==> src/rtl/enum_type.sv <==
// -----------------------------------------------------------------------------
// enum_type
// Shared type and constant package for the tick timer bank.
//   tick_mode_t  : per-channel mode, ONE_SHOT or PERIODIC
//   chan_state_t : per-channel FSM state, IDLE or RUN
//   SEC_TICK     : default clock cycles per second for the seconds countdown
//   COUNT_SEC    : default seconds countdown load value
// -----------------------------------------------------------------------------
package enum_type;

   typedef enum logic {
      ONE_SHOT = 1'b0,
      PERIODIC = 1'b1
   } tick_mode_t;

   typedef enum logic {
      IDLE = 1'b0,
      RUN  = 1'b1
   } chan_state_t;

   localparam int SEC_TICK  = 25_000_000;
   localparam int COUNT_SEC = 60;

endpackage

==> src/rtl/tick_chan.sv <==
// -----------------------------------------------------------------------------
// tick_chan
// One timer channel: IDLE/RUN FSM with a down-counter.
// Ports:
//   clk, reset_n : clock, asynchronous active-low reset
//   start        : start/restart request (wins over stop)
//   stop         : return to IDLE, suppressing any tick this cycle
//   mode         : 0 one-shot, 1 periodic (latched at start)
//   period       : period in cycles, 0 treated as 1 (sampled at every reload)
//   pause        : freeze counter and state, suppress tick
//   tick         : one-cycle expiry pulse
//   busy         : channel is in RUN
// -----------------------------------------------------------------------------
module tick_chan
   import enum_type::*;
#(
   parameter int CNT_W = 32
) (
   input  logic             clk,
   input  logic             reset_n,
   input  logic             start,
   input  logic             stop,
   input  logic             mode,
   input  logic [CNT_W-1:0] period,
   input  logic             pause,
   output logic             tick,
   output logic             busy
);

   chan_state_t      state_q, state_d;
   tick_mode_t       mode_q, mode_d;
   logic [CNT_W-1:0] cnt_q, cnt_d;
   logic [CNT_W-1:0] reload;

   // Loading P-1 and ticking at zero gives exactly P cycles per expiry;
   // period 0 collapses to the same load as period 1.
   assign reload = (period == '0) ? '0 : period - CNT_W'(1);

   always_ff @(posedge clk or negedge reset_n) begin
      if (!reset_n) begin
         state_q <= IDLE;
         mode_q  <= ONE_SHOT;
         cnt_q   <= '0;
      end else begin
         state_q <= state_d;
         mode_q  <= mode_d;
         cnt_q   <= cnt_d;
      end
   end

   always_comb begin
      state_d = state_q;
      mode_d  = mode_q;
      cnt_d   = cnt_q;
      tick    = 1'b0;
      if (start) begin
         // Restart takes priority over stop and hides a coincident expiry.
         state_d = RUN;
         mode_d  = tick_mode_t'(mode);
         cnt_d   = reload;
      end else if (stop) begin
         state_d = IDLE;
      end else if (state_q == RUN && !pause) begin
         if (cnt_q == '0) begin
            tick = 1'b1;
            if (mode_q == PERIODIC) begin
               cnt_d = reload;
            end else begin
               state_d = IDLE;
            end
         end else begin
            cnt_d = cnt_q - CNT_W'(1);
         end
      end
   end

   assign busy = (state_q == RUN);

endmodule

==> src/rtl/tick_timer_bank.sv <==
// -----------------------------------------------------------------------------
// tick_timer_bank
// NCH independent tick channels plus a seconds countdown unit.
// Ports:
//   clk, reset_n : clock, asynchronous active-low reset
//   start/stop   : per-channel start/restart and stop requests
//   mode         : per-channel 0 one-shot, 1 periodic
//   period       : per-channel period, channel i at [i*CNT_W +: CNT_W]
//   pause        : global freeze of channels and seconds prescaler
//   sec_load     : load seconds countdown with COUNT_SEC
//   tick, busy   : per-channel expiry pulse and RUN indication
//   sec_left     : remaining seconds
//   sec_done     : one-cycle pulse after sec_left reaches 0
// -----------------------------------------------------------------------------
module tick_timer_bank #(
   parameter int NCH       = 4,
   parameter int CNT_W     = 32,
   parameter int SEC_TICK  = enum_type::SEC_TICK,
   parameter int COUNT_SEC = enum_type::COUNT_SEC
) (
   input  logic                 clk,
   input  logic                 reset_n,
   input  logic [NCH-1:0]       start,
   input  logic [NCH-1:0]       stop,
   input  logic [NCH-1:0]       mode,
   input  logic [NCH*CNT_W-1:0] period,
   input  logic                 pause,
   input  logic                 sec_load,
   output logic [NCH-1:0]       tick,
   output logic [NCH-1:0]       busy,
   output logic [6:0]           sec_left,
   output logic                 sec_done
);

   localparam int              PRE_W    = (SEC_TICK > 1) ? $clog2(SEC_TICK) : 1;
   localparam logic [PRE_W-1:0] PRE_LAST = PRE_W'(SEC_TICK - 1);

   for (genvar i = 0; i < NCH; i++) begin : g_chan
      tick_chan #(
         .CNT_W (CNT_W)
      ) u_chan (
         .clk     (clk),
         .reset_n (reset_n),
         .start   (start[i]),
         .stop    (stop[i]),
         .mode    (mode[i]),
         .period  (period[i*CNT_W +: CNT_W]),
         .pause   (pause),
         .tick    (tick[i]),
         .busy    (busy[i])
      );
   end

   logic [PRE_W-1:0] pre_q;
   logic [6:0]       sec_q;
   logic             done_q;

   // The prescaler only advances while a countdown is in progress; the
   // done flag is held across a pause so the pulse appears once it lifts.
   always_ff @(posedge clk or negedge reset_n) begin
      if (!reset_n) begin
         pre_q  <= '0;
         sec_q  <= '0;
         done_q <= 1'b0;
      end else if (sec_load) begin
         pre_q  <= '0;
         sec_q  <= 7'(COUNT_SEC);
         done_q <= 1'b0;
      end else if (!pause) begin
         done_q <= 1'b0;
         if (sec_q != '0) begin
            if (pre_q == PRE_LAST) begin
               pre_q <= '0;
               sec_q <= sec_q - 7'd1;
               if (sec_q == 7'd1) begin
                  done_q <= 1'b1;
               end
            end else begin
               pre_q <= pre_q + PRE_W'(1);
            end
         end
      end
   end

   assign sec_left = sec_q;
   assign sec_done = done_q & ~pause;

endmodule

==> config.mk <==
export PLATFORM = ihp-sg13g2
export DESIGN_NAME = tick_timer_bank
export DESIGN_NICKNAME = d
export VERILOG_FILES = /design/src/rtl/enum_type.sv /design/src/rtl/tick_chan.sv /design/src/rtl/tick_timer_bank.sv
export SDC_FILE = /design/constraint.sdc
export NUM_CORES = 1
export LEC_CHECK = 0
export BUFFER_PORTS_ARGS = -buffer_cell sg13g2_buf_2
export CAP_MARGIN = 20
export CORE_ASPECT_RATIO = 1.75
export CORE_UTILIZATION = 58
export DETAILED_ROUTE_END_ITERATION = 8
export PLACE_DENSITY = 0.77
export RECOVER_POWER = 100
export SLEW_MARGIN = 5
export SYNTH_ARGS = -nofsm -noshare
export SYNTH_HDL_FRONTEND = slang
export SYNTH_SLANG_ARGS = --single-unit
==> constraint.sdc <==
create_clock -name clk -period 4.2 [get_ports clk]
set_input_delay 0.42 -clock clk [delete_from_list [all_inputs] [get_ports clk]]
set_output_delay 0.42 -clock clk [all_outputs]
set_load 0.02 [all_outputs]
==> ihp-sg13g2_excerpts/config.mk <==
# Excerpt of ihp-sg13g2/config.mk
# A value set with ?= is a default, which the design's own settings replace.
export DONT_USE_CELLS += \
sg13g2_lgcp_1 \
sg13g2_sighold \
sg13g2_slgcp_1 \
sg13g2_dfrbp_2
export IO_PLACER_V ?= Metal2
export IO_PLACER_H ?= Metal3
export MIN_ROUTING_LAYER    ?= Metal2
export MAX_ROUTING_LAYER    ?= Metal5
==> ihp-sg13g2_excerpts/tech.lef <==
# Excerpt of ihp-sg13g2/lef/sg13g2_tech.lef
LAYER Metal2
  TYPE ROUTING ;
  DIRECTION VERTICAL ;
  PITCH 0.48 ;
  WIDTH 0.20 ;
END Metal2
LAYER Metal3
  TYPE ROUTING ;
  DIRECTION HORIZONTAL ;
  PITCH 0.42 ;
  WIDTH 0.20 ;
END Metal3
LAYER Metal4
  TYPE ROUTING ;
  DIRECTION VERTICAL ;
  PITCH 0.48 ;
  WIDTH 0.20 ;
END Metal4
LAYER Metal5
  TYPE ROUTING ;
  DIRECTION HORIZONTAL ;
  PITCH 0.42 ;
  WIDTH 0.20 ;
END Metal5
# Excerpt of ihp-sg13g2/lef/sg13g2_stdcell.lef
SITE CoreSite
  CLASS CORE ;
  SIZE 0.48 BY 3.78 ;
END CoreSite
==> ihp-sg13g2_excerpts/setRC.tcl <==
# Excerpt of ihp-sg13g2/setRC.tcl
# kohm/um and pF/um, for estimates until the routed wires are extracted.
set_layer_rc -layer Metal2 -resistance 2.53519E-03 -capacitance 1.69121E-04
set_layer_rc -layer Metal3 -resistance 1.54329E-03 -capacitance 1.82832E-04
set_layer_rc -layer Metal4 -resistance 6.31424E-04 -capacitance 1.66454E-04
set_layer_rc -layer Metal5 -resistance 6.84051E-04 -capacitance 8.57431E-05
set_wire_rc -signal -resistance 2.07259E-03 -capacitance 1.73072E-04
set_wire_rc -clock -resistance 2.48603E-03 -capacitance 1.44812E-04
==> ihp-sg13g2_excerpts/cells.lib <==
/* Excerpt of the cell library that the flow read, with its values unchanged. Cells: for some kinds
   of gate, the type with the most total area after synthesis (run 1). It also covers part of the
   worst setup path after layout (run 1). Some of that path's arcs have their delay table, in full.
   The other tables are samples, cut to their first index points. Other cells, attributes and tables
   are omitted. */
/* ihp-sg13g2/lib/sg13g2_stdcell_typ_1p20V_25C.lib */
library (sg13g2_stdcell_typ_1p20V_25C) {
  delay_model : table_lookup;
  capacitive_load_unit (1,pf);
  leakage_power_unit : "1pW";
  time_unit : "1ns";
  voltage_unit : "1V";
  nom_temperature : 25;
  nom_voltage : 1.2;
  operating_conditions (sg13g2_stdcell_typ_1p20V_25C) {
    process : 1;
    temperature : 25;
    voltage : 1.2;
  }
  lu_table_template (TIMING_DELAY_7x7ds1) {
    variable_1 : input_net_transition;
    variable_2 : total_output_net_capacitance;
  }
  power_lut_template (passive_POWER_7x1ds1) {
    variable_1 : input_transition_time;
  }
  cell (sg13g2_dfrbpq_1) {
    area : 48.9888;
    cell_leakage_power : 510.516;
    pin (Q) {
      direction : "output";
      function : "IQ";
      max_capacitance : 0.3;
      timing () {
        related_pin : "CLK";
        timing_sense : non_unate;
        timing_type : rising_edge;
        cell_fall (TIMING_DELAY_7x7ds1) {
          index_1 ("0.0186, 0.0966, 0.174, 0.3294, 0.6408, 1.263, 2.5074");
          index_2 ("0.001, 0.0234, 0.039, 0.0648, 0.108, 0.18, 0.3");
          values ( \
            "0.154285, 0.209118, 0.243731, 0.300859, 0.396453, 0.555453, 0.820278", \
            "0.191894, 0.246853, 0.281603, 0.338701, 0.434144, 0.593605, 0.857955", \
            "0.217177, 0.272107, 0.306819, 0.363899, 0.459339, 0.618299, 0.883161", \
            "0.253708, 0.308658, 0.343414, 0.400468, 0.495945, 0.654813, 0.919667", \
            "0.304544, 0.359502, 0.394272, 0.451322, 0.546755, 0.705678, 0.97054", \
            "0.373717, 0.428682, 0.463415, 0.520528, 0.615938, 0.774976, 1.03977", \
            "0.460282, 0.51517, 0.549932, 0.607023, 0.702482, 0.861511, 1.12629" \
          );
        }
      }
    }
    pin (CLK) {
      direction : "input";
      capacitance : 0.00276968;
      internal_power () {
        rise_power (passive_POWER_7x1ds1) {
          index_1 ("0.0186, 0.0966, 0.174");
          values ( \
            "0.0110468, 0.0106605, 0.0106869" \
          );
        }
      }
    }
    pin (D) {
      direction : "input";
      capacitance : 0.00141962;
    }
    pin (RESET_B) {
      direction : "input";
      capacitance : 0.00508666;
    }
    ff (IQ,IQN) {
      clear : "RESET_B'";
      clocked_on : "CLK";
      next_state : "D";
    }
  }
  cell (sg13g2_nand2_1) {
    area : 7.2576;
    cell_leakage_power : 81.2456;
    pin (Y) {
      direction : "output";
      function : "!(A*B)";
      max_capacitance : 0.3;
    }
    pin (A) {
      direction : "input";
      capacitance : 0.00288593;
    }
    pin (B) {
      direction : "input";
      capacitance : 0.00297812;
    }
  }
  cell (sg13g2_nand4_1) {
    area : 10.8864;
    pin (Y) {
      direction : "output";
      function : "!(A*B*C*D)";
      max_capacitance : 0.3;
      timing () {
        related_pin : "B";
        timing_sense : negative_unate;
        timing_type : combinational;
        cell_fall (TIMING_DELAY_7x7ds1) {
          index_1 ("0.0186, 0.0966, 0.174, 0.3294, 0.6408, 1.263, 2.5074");
          index_2 ("0.001, 0.0234, 0.039, 0.0648, 0.108, 0.18, 0.3");
          values ( \
            "0.0712232, 0.249198, 0.371532, 0.573904, 0.912287, 1.4768, 2.41725", \
            "0.0971045, 0.281225, 0.404159, 0.607289, 0.945852, 1.51009, 2.45048", \
            "0.115536, 0.311595, 0.435433, 0.638403, 0.97753, 1.54208, 2.48256", \
            "0.142168, 0.366828, 0.495835, 0.701153, 1.0408, 1.60588, 2.54714", \
            "0.179651, 0.458491, 0.602686, 0.821321, 1.16821, 1.73442, 2.67545", \
            "0.235331, 0.597597, 0.774187, 1.02576, 1.4034, 1.98936, 2.93715", \
            "0.322433, 0.80121, 1.02814, 1.34115, 1.78887, 2.44142, 3.4374" \
          );
        }
      }
    }
    pin (A) {
      direction : "input";
      capacitance : 0.00287103;
    }
    pin (B) {
      direction : "input";
      capacitance : 0.00301034;
    }
    pin (C) {
      direction : "input";
      capacitance : 0.00302907;
    }
    pin (D) {
      direction : "input";
      capacitance : 0.00299934;
    }
  }
  cell (sg13g2_nor4_1) {
    area : 10.8864;
    pin (Y) {
      direction : "output";
      function : "!(A+B+C+D)";
      max_capacitance : 0.3;
      timing () {
        related_pin : "A";
        timing_sense : negative_unate;
        timing_type : combinational;
        cell_rise (TIMING_DELAY_7x7ds1) {
          index_1 ("0.0186, 0.0966, 0.174, 0.3294, 0.6408, 1.263, 2.5074");
          index_2 ("0.001, 0.0234, 0.039, 0.0648, 0.108, 0.18, 0.3");
          values ( \
            "0.11587, 0.382602, 0.56597, 0.868755, 1.37557, 2.22015, 3.62772", \
            "0.141161, 0.408673, 0.592505, 0.895954, 1.40331, 2.24826, 3.6561", \
            "0.158012, 0.427982, 0.612178, 0.915749, 1.42368, 2.26837, 3.67606", \
            "0.18102, 0.462158, 0.646941, 0.950795, 1.46273, 2.30383, 3.71338", \
            "0.208862, 0.519243, 0.710474, 1.01744, 1.52613, 2.37165, 3.78028", \
            "0.236476, 0.607658, 0.814623, 1.13724, 1.65633, 2.50466, 3.91235", \
            "0.267911, 0.735866, 0.97832, 1.33281, 1.88841, 2.76148, 4.1777" \
          );
        }
      }
    }
    pin (A) {
      direction : "input";
      capacitance : 0.00298675;
    }
    pin (B) {
      direction : "input";
      capacitance : 0.003003;
    }
    pin (C) {
      direction : "input";
      capacitance : 0.00297233;
    }
    pin (D) {
      direction : "input";
      capacitance : 0.00283259;
    }
  }
  cell (sg13g2_o21ai_1) {
    area : 9.072;
    cell_leakage_power : 126.64;
    pin (Y) {
      direction : "output";
      function : "!((A1+A2)*B1)";
      max_capacitance : 0.3;
    }
    pin (A1) {
      direction : "input";
      capacitance : 0.00337155;
    }
    pin (A2) {
      direction : "input";
      capacitance : 0.0033406;
    }
    pin (B1) {
      direction : "input";
      capacitance : 0.00320963;
    }
  }
}
* Cells and area after synthesis (run 1), for the excerpt's cell types *
cells by type
  library cell      number  area (um^2)
  dfrbpq_1          169     8279.1
  o21ai_1           202     1832.5
  nand2_1           139     1008.8
  nor4_1            64      696.7
  nand4_1           18      196.0
  other types (31)  1001    10120.0
  total             1593    22133.2

* Slew, load and delay along the final worst setup path (run 1) *
Extracted parasitics: loads include the wires, and delays are computed at the effective capacitance, not at the whole load.

launch
  path kind = reg2out
  clock arrival at the launching flip-flop = 0.3685 ns

arcs
  library cell  arc     transitions  input wire delay (ns)  input transition (ns)  output load (pF)  cell delay (ns)  output arrival (ns)
  dfrbpq_1      CLK->Q  rise->fall   0.0000                 0.0300                 0.0248            0.2174           0.5860
  nor4_1        A->Y    fall->rise   0.0003                 0.0818                 0.0187            0.3476           0.9339
  nand4_1       B->Y    rise->fall   0.0003                 0.3579                 0.0230            0.3710           1.3052
  nor4_1        C->Y    fall->rise   0.0006                 0.3080                 0.0329            0.5699           1.8757
  buf_1         A->X    rise->rise   0.0004                 0.5921                 0.0308            0.2619           2.1379
  nand3_1       A->Y    rise->fall   0.0006                 0.1346                 0.0083            0.1285           2.2671
  nor4_1        D->Y    fall->rise   0.0000                 0.1058                 0.0073            0.1740           2.4412
  buf_1         A->X    rise->rise   0.0001                 0.1829                 0.0253            0.1777           2.6190

end of the path
  arrival time = 2.6195 ns
  required time = 3.7800 ns
  slack = 1.1605 ns

==> results of run 1 <==
==> registers in the layout, summed over array words and instances (netlist names) <==
register,flops
sec_left,7
g_chan.u_chan.mode_q,4
g_chan.u_chan.cnt_q,128
done_q,1
g_chan.u_chan.busy,4
pre_q,25
==> synthesized netlist by cell type (5+ instances only) <==
cell type	n	share of area [%]
sg13g2_and3_1	12	0.69
sg13g2_nand4_1	18	0.89
sg13g2_inv_1	55	1.4
sg13g2_nor2_1	123	4.0
sg13g2_xor2_1	54	3.5
sg13g2_mux2_1	8	0.66
sg13g2_nand3b_1	10	0.57
sg13g2_buf_2	36	1.5
sg13g2_nor4_1	64	3.1
sg13g2_nor2_2	6	0.30
sg13g2_nor2b_1	60	2.5
sg13g2_buf_8	9	0.96
sg13g2_nand2_1	139	4.6
sg13g2_o21ai_1	202	8.3
sg13g2_or3_1	16	0.92
sg13g2_a21o_1	21	1.2
sg13g2_a221oi_1	7	0.46
sg13g2_or2_1	25	1.0
sg13g2_nor4_2	11	1.1
sg13g2_nor3_1	85	3.5
sg13g2_dfrbpq_1	169	37
sg13g2_or4_1	19	1.2
sg13g2_buf_4	20	1.3
sg13g2_buf_1	64	2.1
sg13g2_a21oi_2	7	0.46
sg13g2_nand2b_1	42	1.7
sg13g2_nand3_1	72	3.0
sg13g2_and2_1	31	1.3
sg13g2_a22oi_1	66	3.2
sg13g2_and4_1	5	0.33
sg13g2_xnor2_1	43	2.8
sg13g2_a21oi_1	83	3.4
==> worst max-delay path: cells and delay by family, from the launching register on <==
| kind | cells | cell delay, ns |
|---|---|---|
| AND/OR/NAND/NOR | 5 | 1.59 |
| buffers and inverters | 2 | 0.44 |
| flip-flops | 1 | 0.22 |
==> worst min-delay path by stage <==
stage                                                       from  slack [ns]                                     end  depth (start not counted)
after CTS                                               sec_load        0.17                 sec_left[1]$_DFFE_PN0P_                          2
final                                                   sec_load        0.21                 sec_left[1]$_DFFE_PN0P_                          2
after floorplan           g_chan[1].u_chan.cnt_q[28]$_DFFE_PN0P_        0.26  g_chan[1].u_chan.cnt_q[28]$_DFFE_PN0P_                          1
after global placement    g_chan[3].u_chan.cnt_q[26]$_DFFE_PN0P_        0.27  g_chan[3].u_chan.cnt_q[26]$_DFFE_PN0P_                          2
after detailed placement  g_chan[1].u_chan.cnt_q[28]$_DFFE_PN0P_        0.28  g_chan[1].u_chan.cnt_q[28]$_DFFE_PN0P_                          1
after global routing                                    sec_load        0.17                 sec_left[1]$_DFFE_PN0P_                          2
==> placed cells by master, fill, tap and decap left out <==
master,count
sg13g2_nand2_2,2
sg13g2_buf_16,16
sg13g2_a22oi_1,66
sg13g2_nor3_2,2
sg13g2_nor4_1,68
sg13g2_buf_1,115
sg13g2_buf_8,33
sg13g2_nand2_1,139
sg13g2_xor2_1,54
sg13g2_o21ai_1,202
sg13g2_and2_1,31
sg13g2_nand2b_2,1
sg13g2_inv_1,64
sg13g2_nand3_1,72
sg13g2_nand2b_1,43
sg13g2_or2_2,3
sg13g2_xnor2_1,43
sg13g2_nor2_1,126
sg13g2_nand4_1,18
sg13g2_or3_1,16
sg13g2_nor4_2,7
sg13g2_or2_1,25
sg13g2_a21o_1,21
sg13g2_and4_1,5
sg13g2_nor2_2,3
sg13g2_nand3b_1,10
sg13g2_dfrbpq_1,169
sg13g2_nor3_1,87
sg13g2_mux2_1,8
sg13g2_and3_1,12
sg13g2_a21oi_1,90
sg13g2_buf_2,141
sg13g2_a221oi_1,7
sg13g2_or4_1,19
sg13g2_nor2b_1,60
==> metal layers <==
layer	part of all wire [%]	vias up	GRT usage (%)
Metal5	0.058	-	0
Metal4	8.7	8	1.45
Metal3	35	577	14.3
Metal2	56	5573	34.2
Metal1	-	6080	-
==> area by class of cell <==
type                    count  area (sq um)
fillers                  1979         12900
multi-input cells        1240         12200
flip-flops and latches    169          8280
repair buffers            256          2110
clock buffers              49          1500
inverters                  55           299
clock inverters             9          49.0
==> power groups by stage <==
stage,combinational (uW),sequential [uW],clock (uW)
global placement,444,2460,0
detailed placement,455,2460,0
finish,460,2450,1680
floorplan,314,2430,0
CTS,458,2450,1700
global route,513,2460,1770
==> logic make-up after synthesis <==
group / after synthesis
AO/OA/AOI/OAI: 386
multiplexers: 8
AND/OR/NAND/NOR: 749
buffers and inverters: 184
flip-flops: 169
XOR/XNOR: 97
==> metrics by stage <==
| stage | std cells | power (uW) | setup slack [ns] |
|---|---|---|---|
| finish | 1778 | 4590 | 1.16 |
| global route | 1778 | 4740 | 0.914 |
| CTS | 1778 | 4600 | 1.49 |
| detailed placement | 1720 | 2920 | 1.75 |
| global placement | 1720 | 2900 | 1.81 |
| floorplan | 1593 | 2740 | 2.43 |
==> run_summary.xml, run 1 <==
<?xml version="1.0" encoding="UTF-8"?>
<metrics>
  <group name="routing">
    <metric name="drc" unit="">0</metric>
    <metric name="vias_per_cell" unit="">6.88</metric>
    <metric name="wl_metal2" unit="microns">26800</metric>
    <metric name="routed_wl" unit="microns">47900</metric>
    <metric name="via_count" unit="">12238</metric>
    <metric name="detail_route.first_pass.iterations" unit="">5</metric>
    <metric name="drtAntennaViolNets" unit="">0</metric>
    <metric name="avgRoutedWirePerCell" unit="microns">27.0</metric>
    <metric name="detail_route.iter0.violations" unit="">980</metric>
    <metric name="wl_metal3" unit="microns">16900</metric>
    <metric name="detailroute.wirelength.metal4" unit="microns">4160</metric>
  </group>
  <group name="power_and_ir_drop">
    <metric name="cellPowerDensity" unit="nW/um^2">188</metric>
    <metric name="clkPwrFrac" unit="%">36.7</metric>
    <metric name="share_comb_of_total_power" unit="%">10.0</metric>
    <metric name="psw" unit="uW">916</metric>
    <metric name="power.share.sequential" unit="%">53.3</metric>
    <metric name="ir_drop_worst_vdd" unit="mV">7.64</metric>
    <metric name="internal_power" unit="uW">3670</metric>
    <metric name="switching_share" unit="%">20.0</metric>
    <metric name="total_leakage_power" unit="uW">0.930</metric>
  </group>
  <group name="setup_path">
    <metric name="worstPathRequired" unit="ns">3.78</metric>
    <metric name="critical-path-max-stage-delay" unit="ns">0.57</metric>
    <metric name="setup.worst_path.class" unit="">reg -&gt; out</metric>
    <metric name="critical_path.max_fanout" unit="">7</metric>
    <metric name="critical-path-top-cell-by-count" unit="">sg13g2_nor4_1</metric>
    <metric name="critical_path_launch_point_type" unit="">flip-flop</metric>
    <metric name="reg2reg_to" unit="">g_chan[1].u_chan.cnt_q[14]$_DFFE_PN0P_</metric>
    <metric name="timing.critical_path.arrival" unit="ns">2.62</metric>
    <metric name="slowest_stage" unit="">sg13g2_nor4_1</metric>
    <metric name="setup.worst_path.start" unit="">g_chan[1].u_chan.cnt_q[0]$_DFFE_PN0P_</metric>
    <metric name="timing.rr.start" unit="">g_chan[1].u_chan.cnt_q[0]$_DFFE_PN0P_</metric>
    <metric name="reg2reg_setup_slack" unit="ns">1.37</metric>
    <metric name="crit_path_end_kind" unit="">primary output</metric>
    <metric name="rr_worst_depth" unit="">10</metric>
    <metric name="cp_cell_sequence" unit="">nor4_1 &gt; nand4_1 &gt; nor4_1 &gt; buf_1 &gt; nand3_1 &gt; nor4_1 &gt; buf_1</metric>
    <metric name="endpoint" unit="">tick[1]</metric>
  </group>
  <group name="cts">
    <metric name="clkTransAtPathRegs" unit="ns">0.03</metric>
    <metric name="hold_buffers" unit="">0</metric>
    <metric name="cts.repair.resized" unit="">0</metric>
    <metric name="insertion_delay" unit="ns">0.37</metric>
    <metric name="ctsRootBufferMaster" unit="">sg13g2_buf_8</metric>
    <metric name="cts.repair_timing.setup_buffer_count" unit="">0</metric>
    <metric name="cts_buffers" unit="">49</metric>
    <metric name="cts_tree" unit="">done</metric>
    <metric name="cts_max_path_buffers" unit="">3</metric>
    <metric name="htree_num_levels" unit="">5</metric>
    <metric name="cts_num_sinks" unit="">169</metric>
  </group>
  <group name="grt">
    <metric name="first_global_vias" unit="">11559</metric>
    <metric name="grt_overflow" unit="">0</metric>
    <metric name="groute.usage.overall" unit="%">11.9</metric>
    <metric name="grt_antenna_before_repair" unit="">0</metric>
    <metric name="wire_length_of_the_first_global_routing_pass" unit="microns">75300</metric>
    <metric name="grt_start_max_net_pins" unit="">17</metric>
  </group>
  <group name="floorplan">
    <metric name="tap_cells" unit="">0</metric>
    <metric name="floorplan.die.width" unit="microns">183</metric>
    <metric name="core" unit="sq um">37300</metric>
    <metric name="row_count" unit="">67</metric>
    <metric name="design.die.area" unit="sq um">53600</metric>
    <metric name="ios" unit="">160</metric>
    <metric name="die_h" unit="microns">293</metric>
    <metric name="initial_core_util" unit="%">59.3</metric>
  </group>
  <group name="synth">
    <metric name="yosys_warnings" unit="">1</metric>
    <metric name="number_of_synthesized_register_bits" unit="">169</metric>
    <metric name="combinational_family_with_the_most_area_after_synthesis" unit="">simple AND/OR/NAND/NOR gates</metric>
    <metric name="number_of_library_cell_types_mapped_by_synthesis" unit="">36</metric>
    <metric name="most_frequently_used_flop_master_after_synthesis" unit="">sg13g2_dfrbpq_1</metric>
    <metric name="post_synth_inst_count" unit="">1593</metric>
    <metric name="synth-compound-area-share" unit="%">17.0</metric>
    <metric name="synthMuxAreaShare" unit="%">0.656</metric>
    <metric name="synth.avg_cell_area" unit="sq um">13.9</metric>
    <metric name="synth_xor_xnor_area_share" unit="%">6.36</metric>
    <metric name="ys_seq_area_share" unit="%">37.4</metric>
    <metric name="syn_nets" unit="">1737</metric>
    <metric name="synth.cell_area" unit="sq um">22100</metric>
    <metric name="synth_simple_gate_area_share" unit="%">31.3</metric>
  </group>
  <group name="timing">
    <metric name="worstMarginPinSlew" unit="ns">0.592</metric>
    <metric name="timing.max_slew.rel_slack" unit="%">76.4</metric>
    <metric name="fanout_violations" unit="">1</metric>
    <metric name="timing.hold.ws" unit="ns">0.210</metric>
    <metric name="fin_crit_sh" unit="%">72.4</metric>
    <metric name="finalSetupViolations" unit="">0</metric>
    <metric name="layout_min_cycle_time" unit="ns">3.04</metric>
    <metric name="achievable-frequency" unit="GHz">0.329</metric>
    <metric name="setup_clock_skew_after_layout" unit="ns">0.0154</metric>
    <metric name="rsz_0062_raised_after_global_routing" unit="">no</metric>
    <metric name="final-hold-violation-count" unit="">0</metric>
    <metric name="final.setup.tns" unit="ns">0</metric>
    <metric name="final-max-slew-violation-count" unit="">0</metric>
  </group>
  <group name="placement">
    <metric name="post_dp_cell_area" unit="sq um">23000</metric>
    <metric name="place.detailed.hpwl" unit="microns">38100</metric>
    <metric name="gp_congestion" unit="">0.532</metric>
    <metric name="port-buffer-count" unit="">159</metric>
  </group>
  <group name="layout">
    <metric name="design_area" unit="sq um">24400</metric>
    <metric name="post_route_cells_drive_above_1_share" unit="%">11.7</metric>
    <metric name="area.growth.synth_to_final" unit="%">10.2</metric>
    <metric name="finish.net_count" unit="">1915</metric>
    <metric name="postLayoutCoreUtil" unit="%">65.4</metric>
    <metric name="n_antenna_cell" unit="">0</metric>
  </group>
  <group name="status">
    <metric name="violations_in_the_final_reports" unit="">fanout limit</metric>
    <metric name="outcome" unit="">finished with violations</metric>
  </group>
  <group name="job">
    <metric name="max_cap_viol_count" unit="">0</metric>
  </group>
  <group name="hold_path">
    <metric name="worstHoldPathType" unit="">in -&gt; reg</metric>
  </group>
</metrics>
No activity file was read; power rests on OpenSTA's default activity.
==> run 2, diff against run 1 <==
--- a/config.mk
+++ b/config.mk
@@ -5,6 +5,7 @@
 export SDC_FILE = /design/constraint.sdc
 export NUM_CORES = 1
 export LEC_CHECK = 0
+export ABC_AREA = 1
 export BUFFER_PORTS_ARGS = -buffer_cell sg13g2_buf_2
 export CAP_MARGIN = 20
 export CORE_ASPECT_RATIO = 1.75
==> constraint.sdc (replaced) <==
create_clock -name clk -period 3 [get_ports clk]
set_input_delay 0.3 -clock clk [delete_from_list [all_inputs] [get_ports clk]]
set_output_delay 0.3 -clock clk [all_outputs]
set_load 0.02 [all_outputs]
==> run 2 against run 1 <==
Against the previous run: the run still ends with fanout limit unresolved; first-iteration DRC count is 19% lower; largest cell class unchanged; setup slack worse by 1.1 ns; critical path type unchanged; cell area is 13% higher.
==> run_summary.xml, run 2 <==
<?xml version="1.0" encoding="UTF-8"?>
<metrics>
  <group name="grt">
    <metric name="first_global_vias" unit="">12693</metric>
    <metric name="grt_overflow" unit="">0</metric>
    <metric name="groute.usage.overall" unit="%">10.5</metric>
    <metric name="wire_length_of_the_first_global_routing_pass" unit="microns">76000</metric>
    <metric name="grt_start_max_net_pins" unit="">17</metric>
    <metric name="grt_antenna_before_repair" unit="">0</metric>
  </group>
  <group name="power_and_ir_drop">
    <metric name="total_leakage_power" unit="uW">1.07</metric>
    <metric name="ir_drop_worst_vdd" unit="mV">5.00</metric>
    <metric name="cellPowerDensity" unit="nW/um^2">250</metric>
  </group>
  <group name="placement">
    <metric name="gp_congestion" unit="">0.531</metric>
    <metric name="placed_cells_incl_taps" unit="">2198</metric>
    <metric name="place.detailed.hpwl" unit="microns">36500</metric>
    <metric name="port-buffer-count" unit="">159</metric>
    <metric name="place_ws" unit="ns">0.0273</metric>
    <metric name="post_dp_cell_area" unit="sq um">25700</metric>
  </group>
  <group name="setup_path">
    <metric name="timing.critical_path.arrival" unit="ns">2.64</metric>
    <metric name="critical_path_launch_point_type" unit="">flip-flop</metric>
    <metric name="crit_path_end_kind" unit="">primary output</metric>
    <metric name="setup.worst_path.class" unit="">reg -&gt; out</metric>
    <metric name="worstPathRequired" unit="ns">2.70</metric>
    <metric name="critical_path.max_fanout" unit="">3</metric>
  </group>
  <group name="layout">
    <metric name="seqCellArea" unit="sq um">8290</metric>
    <metric name="multi_input_comb_area" unit="sq um">13400</metric>
    <metric name="largest_reg_flops" unit="">128</metric>
    <metric name="final-instance-count-excl-fill" unit="">2304</metric>
    <metric name="layout_common_cells" unit="">653 x sg13g2_nand2_1, 214 x sg13g2_buf_1, 211 x sg13g2_inv_1</metric>
    <metric name="design_area" unit="sq um">27600</metric>
    <metric name="finish.net_count" unit="">2441</metric>
    <metric name="area.growth.synth_to_final" unit="%">10.9</metric>
    <metric name="n_fill_cell" unit="">2337</metric>
    <metric name="mostFrequentLayoutCell" unit="">sg13g2_nand2_1</metric>
    <metric name="n_antenna_cell" unit="">0</metric>
    <metric name="post_route_cells_drive_above_1_share" unit="%">15.5</metric>
    <metric name="regMostFlops" unit="">g_chan.u_chan.cnt_q</metric>
  </group>
  <group name="synth">
    <metric name="most_frequently_used_flop_master_after_synthesis" unit="">sg13g2_dfrbpq_1</metric>
    <metric name="number_of_library_cell_types_mapped_by_synthesis" unit="">31</metric>
    <metric name="yosys_warnings" unit="">1</metric>
    <metric name="syn_nets" unit="">2168</metric>
    <metric name="post_synth_main_area_contributors" unit="">sg13g2_dfrbpq_1 33%, sg13g2_nand2_1 19%, sg13g2_xnor2_1 7.7%</metric>
    <metric name="synth_top_cell_by_area" unit="">sg13g2_dfrbpq_1</metric>
    <metric name="synth.top_cells.by_count" unit="">656 x sg13g2_nand2_1, 202 x sg13g2_inv_1, 193 x sg13g2_nand3_1</metric>
    <metric name="synth.cell_area" unit="sq um">24900</metric>
    <metric name="ys_seq_area_share" unit="%">33.2</metric>
    <metric name="post-synth-top-area-fraction" unit="%">33.2</metric>
    <metric name="synth.avg_cell_area" unit="sq um">12.3</metric>
    <metric name="yosys.cell_count.top_type" unit="">sg13g2_nand2_1</metric>
    <metric name="number_of_synthesized_register_bits" unit="">169</metric>
    <metric name="post_synth_inst_count" unit="">2024</metric>
  </group>
  <group name="timing">
    <metric name="final-hold-violation-count" unit="">0</metric>
    <metric name="fanout_violations" unit="">1</metric>
    <metric name="layout_min_cycle_time" unit="ns">2.94</metric>
    <metric name="final-max-slew-violation-count" unit="">0</metric>
    <metric name="finalSetupViolations" unit="">0</metric>
    <metric name="fin_crit_sh" unit="%">98.0</metric>
    <metric name="achievable-frequency" unit="GHz">0.340</metric>
    <metric name="timing.max_slew.rel_slack" unit="%">84.9</metric>
    <metric name="timing.hold.ws" unit="ns">0.0927</metric>
    <metric name="worstMarginPinSlew" unit="ns">0.379</metric>
    <metric name="final.setup.tns" unit="ns">0</metric>
    <metric name="rsz_0062_raised_after_global_routing" unit="">yes</metric>
    <metric name="setup_clock_skew_after_layout" unit="ns">0.0126</metric>
    <metric name="postLayoutSetupSlackWorst" unit="ns">0.0586</metric>
  </group>
  <group name="cts">
    <metric name="cts_buffers" unit="">49</metric>
    <metric name="cts_max_path_buffers" unit="">3</metric>
    <metric name="htree_num_levels" unit="">5</metric>
    <metric name="clkTransAtPathRegs" unit="ns">0.03</metric>
    <metric name="insertion_delay" unit="ns">0.38</metric>
    <metric name="cts_tree" unit="">done</metric>
    <metric name="cts_num_sinks" unit="">169</metric>
    <metric name="ctsRootBufferMaster" unit="">sg13g2_buf_8</metric>
  </group>
  <group name="floorplan">
    <metric name="initial_core_util" unit="%">58.6</metric>
    <metric name="ios" unit="">160</metric>
    <metric name="core" unit="sq um">42600</metric>
    <metric name="tap_cells" unit="">0</metric>
    <metric name="floorplan.die.width" unit="microns">192</metric>
    <metric name="design.die.area" unit="sq um">59300</metric>
    <metric name="die_h" unit="microns">309</metric>
    <metric name="row_count" unit="">72</metric>
  </group>
  <group name="routing">
    <metric name="drc" unit="">0</metric>
    <metric name="routed_wl" unit="microns">46800</metric>
    <metric name="routed.top_layer" unit="">Metal5</metric>
    <metric name="detailroute.wirelength.metal4" unit="microns">2030</metric>
    <metric name="vias_per_cell" unit="">5.68</metric>
    <metric name="wl_metal3" unit="microns">18000</metric>
    <metric name="avgRoutedWirePerCell" unit="microns">20.3</metric>
    <metric name="via_count" unit="">13089</metric>
    <metric name="wl_metal2" unit="microns">26800</metric>
    <metric name="drtAntennaViolNets" unit="">0</metric>
    <metric name="detail_route.first_pass.iterations" unit="">5</metric>
    <metric name="detail_route.iter0.violations" unit="">789</metric>
  </group>
  <group name="hold_path">
    <metric name="worstHoldPathType" unit="">in -&gt; reg</metric>
  </group>
  <group name="job">
    <metric name="max_cap_viol_count" unit="">0</metric>
  </group>
  <group name="status">
    <metric name="outcome" unit="">finished with violations</metric>
    <metric name="violations_in_the_final_reports" unit="">fanout limit</metric>
  </group>
</metrics>
==> run 2: what timing repair did <==
item | CTS | global route
hold buffers | 0 | 0
setup endpoints to repair | 3 | 125
gates cloned | 0 | 0
setup buffers | 8 | 40
pin swaps | 12 | 42
resized for setup | 2 | 26
==> run 2: final cells by class <==
class                      instances  area share [%]
timing repair buffer             392            11.8
multi-input combinational       1475            48.3
clock inverter                     9           0.177
sequential                       169            30.0
clock buffer                      49            5.44
inverter                         210            4.32
==> run 2: path summary, 6_finish.rpt <==
path / cells after the start / slack (ns) / from / endpoint
worst min-delay path: 3 / 0.09 / mode[2] / g_chan[2].u_chan.mode_q$_DFFE_PN0P_
worst min register to register: 2 / 0.28 / pre_q[20]$_DFFE_PN0P_ / pre_q[20]$_DFFE_PN0P_
max in group asynchronous: 4 / 1.93 / reset_n / g_chan[3].u_chan.cnt_q[9]$_DFFE_PN0P_
min in group asynchronous: 1 / 0.32 / reset_n / g_chan[1].u_chan.cnt_q[6]$_DFFE_PN0P_
worst max register to register: 19 / 0.18 / g_chan[0].u_chan.cnt_q[1]$_DFFE_PN0P_ / g_chan[0].u_chan.cnt_q[9]$_DFFE_PN0P_
worst max-delay path: 16 / 0.06 / g_chan[1].u_chan.cnt_q[1]$_DFFE_PN0P_ / tick[1]
==> run 2: cells by family (layout without fill, tap and decap cells) <==
logic type / Yosys count / in the layout / synth area share (%)
AO/OA/AOI/OAI: 125 / 125 / 4.60
AND/OR/NAND/NOR: 1212 / 1212 / 40.8
XOR/XNOR: 138 / 138 / 8.03
flip-flops: 169 / 169 / 33.2
buffers and inverters: 380 / 660 / 13.4
==> run 2: through the flow <==
stage / power, uW / utilization [%]
2_1_floorplan: 4310 / -
3_3_place_gp: 4490 / 60.3
3_5_place_dp: 4530 / 60.3
4_1_cts: 6900 / 64.1
5_1_grt: 7190 / 64.9
6_report: 6910 / 64.9
==> run 2: power breakdown <==
| part | switching [uW] | internal [uW] |
|---|---|---|
| logic | 571 | 435 |
| clock network | 769 | 1590 |
| registers | 151 | 3390 |
| total | 1490 | 5420 |
==> run 2: worst max-delay path, stage by stage (launching register included) <==
cell	delay, ns
sg13g2_dfrbpq_2	0.19
sg13g2_nor2_2	0.08
sg13g2_nand4_1	0.16
sg13g2_nor3_2	0.14
sg13g2_nand4_1	0.19
sg13g2_nor3_2	0.15
sg13g2_nand4_1	0.11
sg13g2_buf_2	0.11
sg13g2_nor3_2	0.10
sg13g2_nand3_1	0.15
sg13g2_nor2_2	0.09
sg13g2_nand4_1	0.09
sg13g2_buf_2	0.11
sg13g2_nor2_2	0.08
sg13g2_nand3_1	0.15
sg13g2_nor4_2	0.20
sg13g2_buf_2	0.15
==> run 2: routing by layer <==
| metal | vias to the layer above | track usage [%] |
|---|---|---|
| Metal2 | 5756 | 28.8 |
| Metal4 | 2 | 0.246 |
| Metal3 | 345 | 14.6 |
| Metal5 | - | 0 |
| Metal1 | 6986 | - |
==> run 3, diff against run 2 <==
--- a/config.mk
+++ b/config.mk
@@ -9,9 +9,9 @@
 export BUFFER_PORTS_ARGS = -buffer_cell sg13g2_buf_2
 export CAP_MARGIN = 20
 export CORE_ASPECT_RATIO = 1.75
-export CORE_UTILIZATION = 58
+export CORE_UTILIZATION = 61
 export DETAILED_ROUTE_END_ITERATION = 8
-export PLACE_DENSITY = 0.77
+export PLACE_DENSITY = 0.8
 export RECOVER_POWER = 100
 export SLEW_MARGIN = 5
 export SYNTH_ARGS = -nofsm -noshare
==> run 3 against run 2 <==
Against the previous run: the run ends with fanout limit, setup timing unresolved; maximum frequency fell by 2.3%; largest cell class unchanged; register-to-register slack got worse by 0.05 ns; highest routed layer unchanged; largest power group unchanged; global-route usage rose by 0.38 points; setup slack got worse by 0.069 ns; cell area rose by 0.94%; power rose by 0.31%; critical endpoint is now tick[2]; non-clock buffer count rose by 25; clock-buffer cell count did not move; critical path depth fell by 2; clock power barely moved; combinational power barely moved; hold slack got worse by 0.0030 ns.
==> run_summary.xml, run 3 (same netlist as run 2, synthesis figures left out) <==
<?xml version="1.0" encoding="UTF-8"?>
<metrics>
  <group name="status">
    <metric name="outcome" unit="">finished with violations</metric>
    <metric name="violations_in_the_final_reports" unit="">fanout limit, setup timing</metric>
  </group>
  <group name="cts">
    <metric name="ctsRootBufferMaster" unit="">sg13g2_buf_8</metric>
    <metric name="cts_tree" unit="">done</metric>
    <metric name="htree_num_levels" unit="">5</metric>
    <metric name="cts_num_sinks" unit="">169</metric>
    <metric name="clkTransAtPathRegs" unit="ns">0.03</metric>
    <metric name="cts_buffers" unit="">49</metric>
    <metric name="cts_max_path_buffers" unit="">3</metric>
    <metric name="insertion_delay" unit="ns">0.38</metric>
  </group>
  <group name="setup_path">
    <metric name="buf_inv_stages_crit_path" unit="">1</metric>
    <metric name="timing.critical_path.arrival" unit="ns">2.71</metric>
    <metric name="timing.critical_path.max_delay_family" unit="">simple AND/OR/NAND/NOR gates</metric>
    <metric name="timing.rr.start" unit="">g_chan[3].u_chan.cnt_q[1]$_DFFE_PN0P_</metric>
    <metric name="cp_cell_sequence" unit="">nor2_2 &gt; nand4_1 &gt; nor3_2 &gt; nand4_1 &gt; nor3_2 &gt; nand3_1 &gt; nor3_2 &gt; nand3_1 &gt; nor3_2 &gt; nand3_1 &gt; nor3_2 &gt; nand3_1 &gt; nor4_2 &gt; buf_2</metric>
    <metric name="rr_worst_depth" unit="">21</metric>
    <metric name="setup.worst_path.class" unit="">reg -&gt; out</metric>
    <metric name="reg2reg_setup_slack" unit="ns">0.13</metric>
    <metric name="worstPathRequired" unit="ns">2.70</metric>
    <metric name="slowest_stage" unit="">sg13g2_nand4_1</metric>
    <metric name="critical_path_launch_point_type" unit="">flip-flop</metric>
    <metric name="crit_path_end_kind" unit="">primary output</metric>
    <metric name="critical_path.max_fanout" unit="">4</metric>
    <metric name="reg2reg_to" unit="">g_chan[3].u_chan.cnt_q[4]$_DFFE_PN0P_</metric>
    <metric name="critical-path-max-stage-delay" unit="ns">0.20</metric>
    <metric name="critical-path-top-cell-by-count" unit="">sg13g2_nor3_2</metric>
  </group>
  <group name="floorplan">
    <metric name="row_count" unit="">70</metric>
    <metric name="tap_cells" unit="">0</metric>
    <metric name="die_h" unit="microns">302</metric>
    <metric name="core" unit="sq um">40300</metric>
    <metric name="design.die.area" unit="sq um">56800</metric>
    <metric name="initial_core_util" unit="%">61.9</metric>
    <metric name="floorplan.die.width" unit="microns">188</metric>
    <metric name="ios" unit="">160</metric>
  </group>
  <group name="timing">
    <metric name="layout_min_cycle_time" unit="ns">3.01</metric>
    <metric name="rsz_0062_raised_after_global_routing" unit="">yes</metric>
    <metric name="fin_crit_sh" unit="%">100</metric>
    <metric name="worstMarginPinSlew" unit="ns">0.373</metric>
    <metric name="fanout_violations" unit="">1</metric>
    <metric name="finalSetupViolations" unit="">1</metric>
    <metric name="timing.hold.ws" unit="ns">0.0897</metric>
    <metric name="postLayoutSetupSlackWorst" unit="ns">-0.0101</metric>
    <metric name="final-max-slew-violation-count" unit="">0</metric>
    <metric name="achievable-frequency" unit="GHz">0.332</metric>
    <metric name="timing.max_slew.rel_slack" unit="%">85.1</metric>
    <metric name="setup_clock_skew_after_layout" unit="ns">0.00966</metric>
    <metric name="final-hold-violation-count" unit="">0</metric>
  </group>
  <group name="hold_path">
    <metric name="worstHoldEndpoint" unit="">g_chan[3].u_chan.mode_q$_DFFE_PN0P_</metric>
    <metric name="worstHoldPathType" unit="">in -&gt; reg</metric>
    <metric name="holdCritStartpoint" unit="">mode[3]</metric>
    <metric name="min_path_cells" unit="">3</metric>
  </group>
  <group name="power_and_ir_drop">
    <metric name="ir_drop_worst_vdd" unit="mV">12.7</metric>
    <metric name="cellPowerDensity" unit="nW/um^2">248</metric>
    <metric name="total_power" unit="uW">6930</metric>
    <metric name="total_leakage_power" unit="uW">0.936</metric>
  </group>
  <group name="placement">
    <metric name="gp_congestion" unit="">0.542</metric>
    <metric name="place_ws" unit="ns">-0.0385</metric>
    <metric name="place.detailed.hpwl" unit="microns">36900</metric>
    <metric name="port-buffer-count" unit="">159</metric>
  </group>
  <group name="layout">
    <metric name="post_route_cells_drive_above_1_share" unit="%">15.6</metric>
    <metric name="regMostFlops" unit="">g_chan.u_chan.cnt_q</metric>
    <metric name="largest_reg_flops" unit="">128</metric>
    <metric name="area.growth.synth_to_final" unit="%">11.9</metric>
    <metric name="n_fill_cell" unit="">2045</metric>
    <metric name="layout_common_cells" unit="">654 x sg13g2_nand2_1, 232 x sg13g2_buf_1, 210 x sg13g2_inv_1</metric>
    <metric name="postLayoutCoreUtil" unit="%">69.3</metric>
    <metric name="n_antenna_cell" unit="">0</metric>
    <metric name="finish.net_count" unit="">2466</metric>
    <metric name="mostFrequentLayoutCell" unit="">sg13g2_nand2_1</metric>
  </group>
  <group name="grt">
    <metric name="groute.usage.overall" unit="%">10.9</metric>
    <metric name="first_global_vias" unit="">12528</metric>
    <metric name="grt_start_max_net_pins" unit="">17</metric>
    <metric name="grt_antenna_before_repair" unit="">0</metric>
    <metric name="wire_length_of_the_first_global_routing_pass" unit="microns">75900</metric>
    <metric name="grt_overflow" unit="">0</metric>
  </group>
  <group name="routing">
    <metric name="detail_route.iter0.violations" unit="">945</metric>
    <metric name="vias_per_cell" unit="">5.72</metric>
    <metric name="detail_route.first_pass.iterations" unit="">5</metric>
    <metric name="drtAntennaViolNets" unit="">0</metric>
    <metric name="via_count" unit="">13328</metric>
    <metric name="drc" unit="">0</metric>
    <metric name="routed_wl" unit="microns">47300</metric>
    <metric name="avgRoutedWirePerCell" unit="microns">20.3</metric>
  </group>
  <group name="job">
    <metric name="max_cap_viol_count" unit="">0</metric>
  </group>
</metrics>
==> run 3: metal layers <==
metal	GRT usage [%]	up-vias	routed length, microns
Metal5	0	-	21
Metal4	0.332	2	2300
Metal3	13.9	418	17200
Metal2	31.4	5864	27700
Metal1	-	7044	-
==> run 3: report_power, final <==
| part | switching, uW | internal [uW] | total [uW] |
|---|---|---|---|
| Sequential | 154 | 3390 | 3550 |
| Combinational | 587 | 455 | 1040 |
| Clock | 751 | 1590 | 2340 |
| Total | 1490 | 5440 | 6930 |
==> run 3: area by class of cell <==
type / count / area, sq um / area share (%)
clock inverters: 9 / 49.0 / 0.176
multi-input cells: 1475 / 13400 / 47.8
flip-flops and latches: 169 / 8290 / 29.7
inverters: 210 / 1200 / 4.28
repair buffers: 417 / 3520 / 12.6
clock buffers: 49 / 1500 / 5.39
==> run 3: how the worst max path moves through the flow <==
stage | from | end | cells after the start
after floorplan | period[0] | g_chan[0].u_chan.cnt_q[4]$_DFFE_PN0P_ | 26
after global placement | period[0] | g_chan[0].u_chan.cnt_q[15]$_DFFE_PN0P_ | 22
after detailed placement | period[0] | g_chan[0].u_chan.cnt_q[13]$_DFFE_PN0P_ | 22
after CTS | g_chan[3].u_chan.cnt_q[0]$_DFFE_PN0P_ | tick[3] | 14
after global routing | g_chan[2].u_chan.cnt_q[0]$_DFFE_PN0P_ | tick[2] | 14
final | g_chan[2].u_chan.cnt_q[1]$_DFFE_PN0P_ | tick[2] | 14
==> run 3: stage by stage <==
step	cells	cell area (sq um)	TNS, ns
after floorplan	2024	24900	0
after global placement	2206	25800	0
after detailed placement	2206	25800	-0.299
after CTS	2300	27600	0
after global routing	2329	27900	-2.66
final	2329	27900	-0.0101
==> run 3: repair_timing <==
item | in CTS | in global routing
pin swaps | 4 | 33
gates resized for setup | 0 | 29
setup endpoints to repair | 1 | 88
hold buffers | 0 | 0
setup buffers | 36 | 35
==> run 3: worst register-to-register path, stage by stage (launching register included) <==
cell	delay, ns
sg13g2_dfrbpq_2	0.19
sg13g2_nor2_2	0.07
sg13g2_nand4_1	0.12
sg13g2_buf_1	0.12
sg13g2_nor3_2	0.11
sg13g2_nand4_1	0.18
sg13g2_nor3_2	0.13
sg13g2_nand3_1	0.16
sg13g2_nor3_2	0.12
sg13g2_nand3_1	0.15
sg13g2_nor3_2	0.11
sg13g2_nand3_1	0.13
sg13g2_nor3_1	0.25
sg13g2_nand3_1	0.19
sg13g2_buf_1	0.10
sg13g2_nand2_1	0.09
sg13g2_buf_8	0.11
sg13g2_buf_1	0.14
sg13g2_nand3_1	0.13
sg13g2_nand2_1	0.06
sg13g2_nand2_1	0.05
sg13g2_nand2_1	0.05
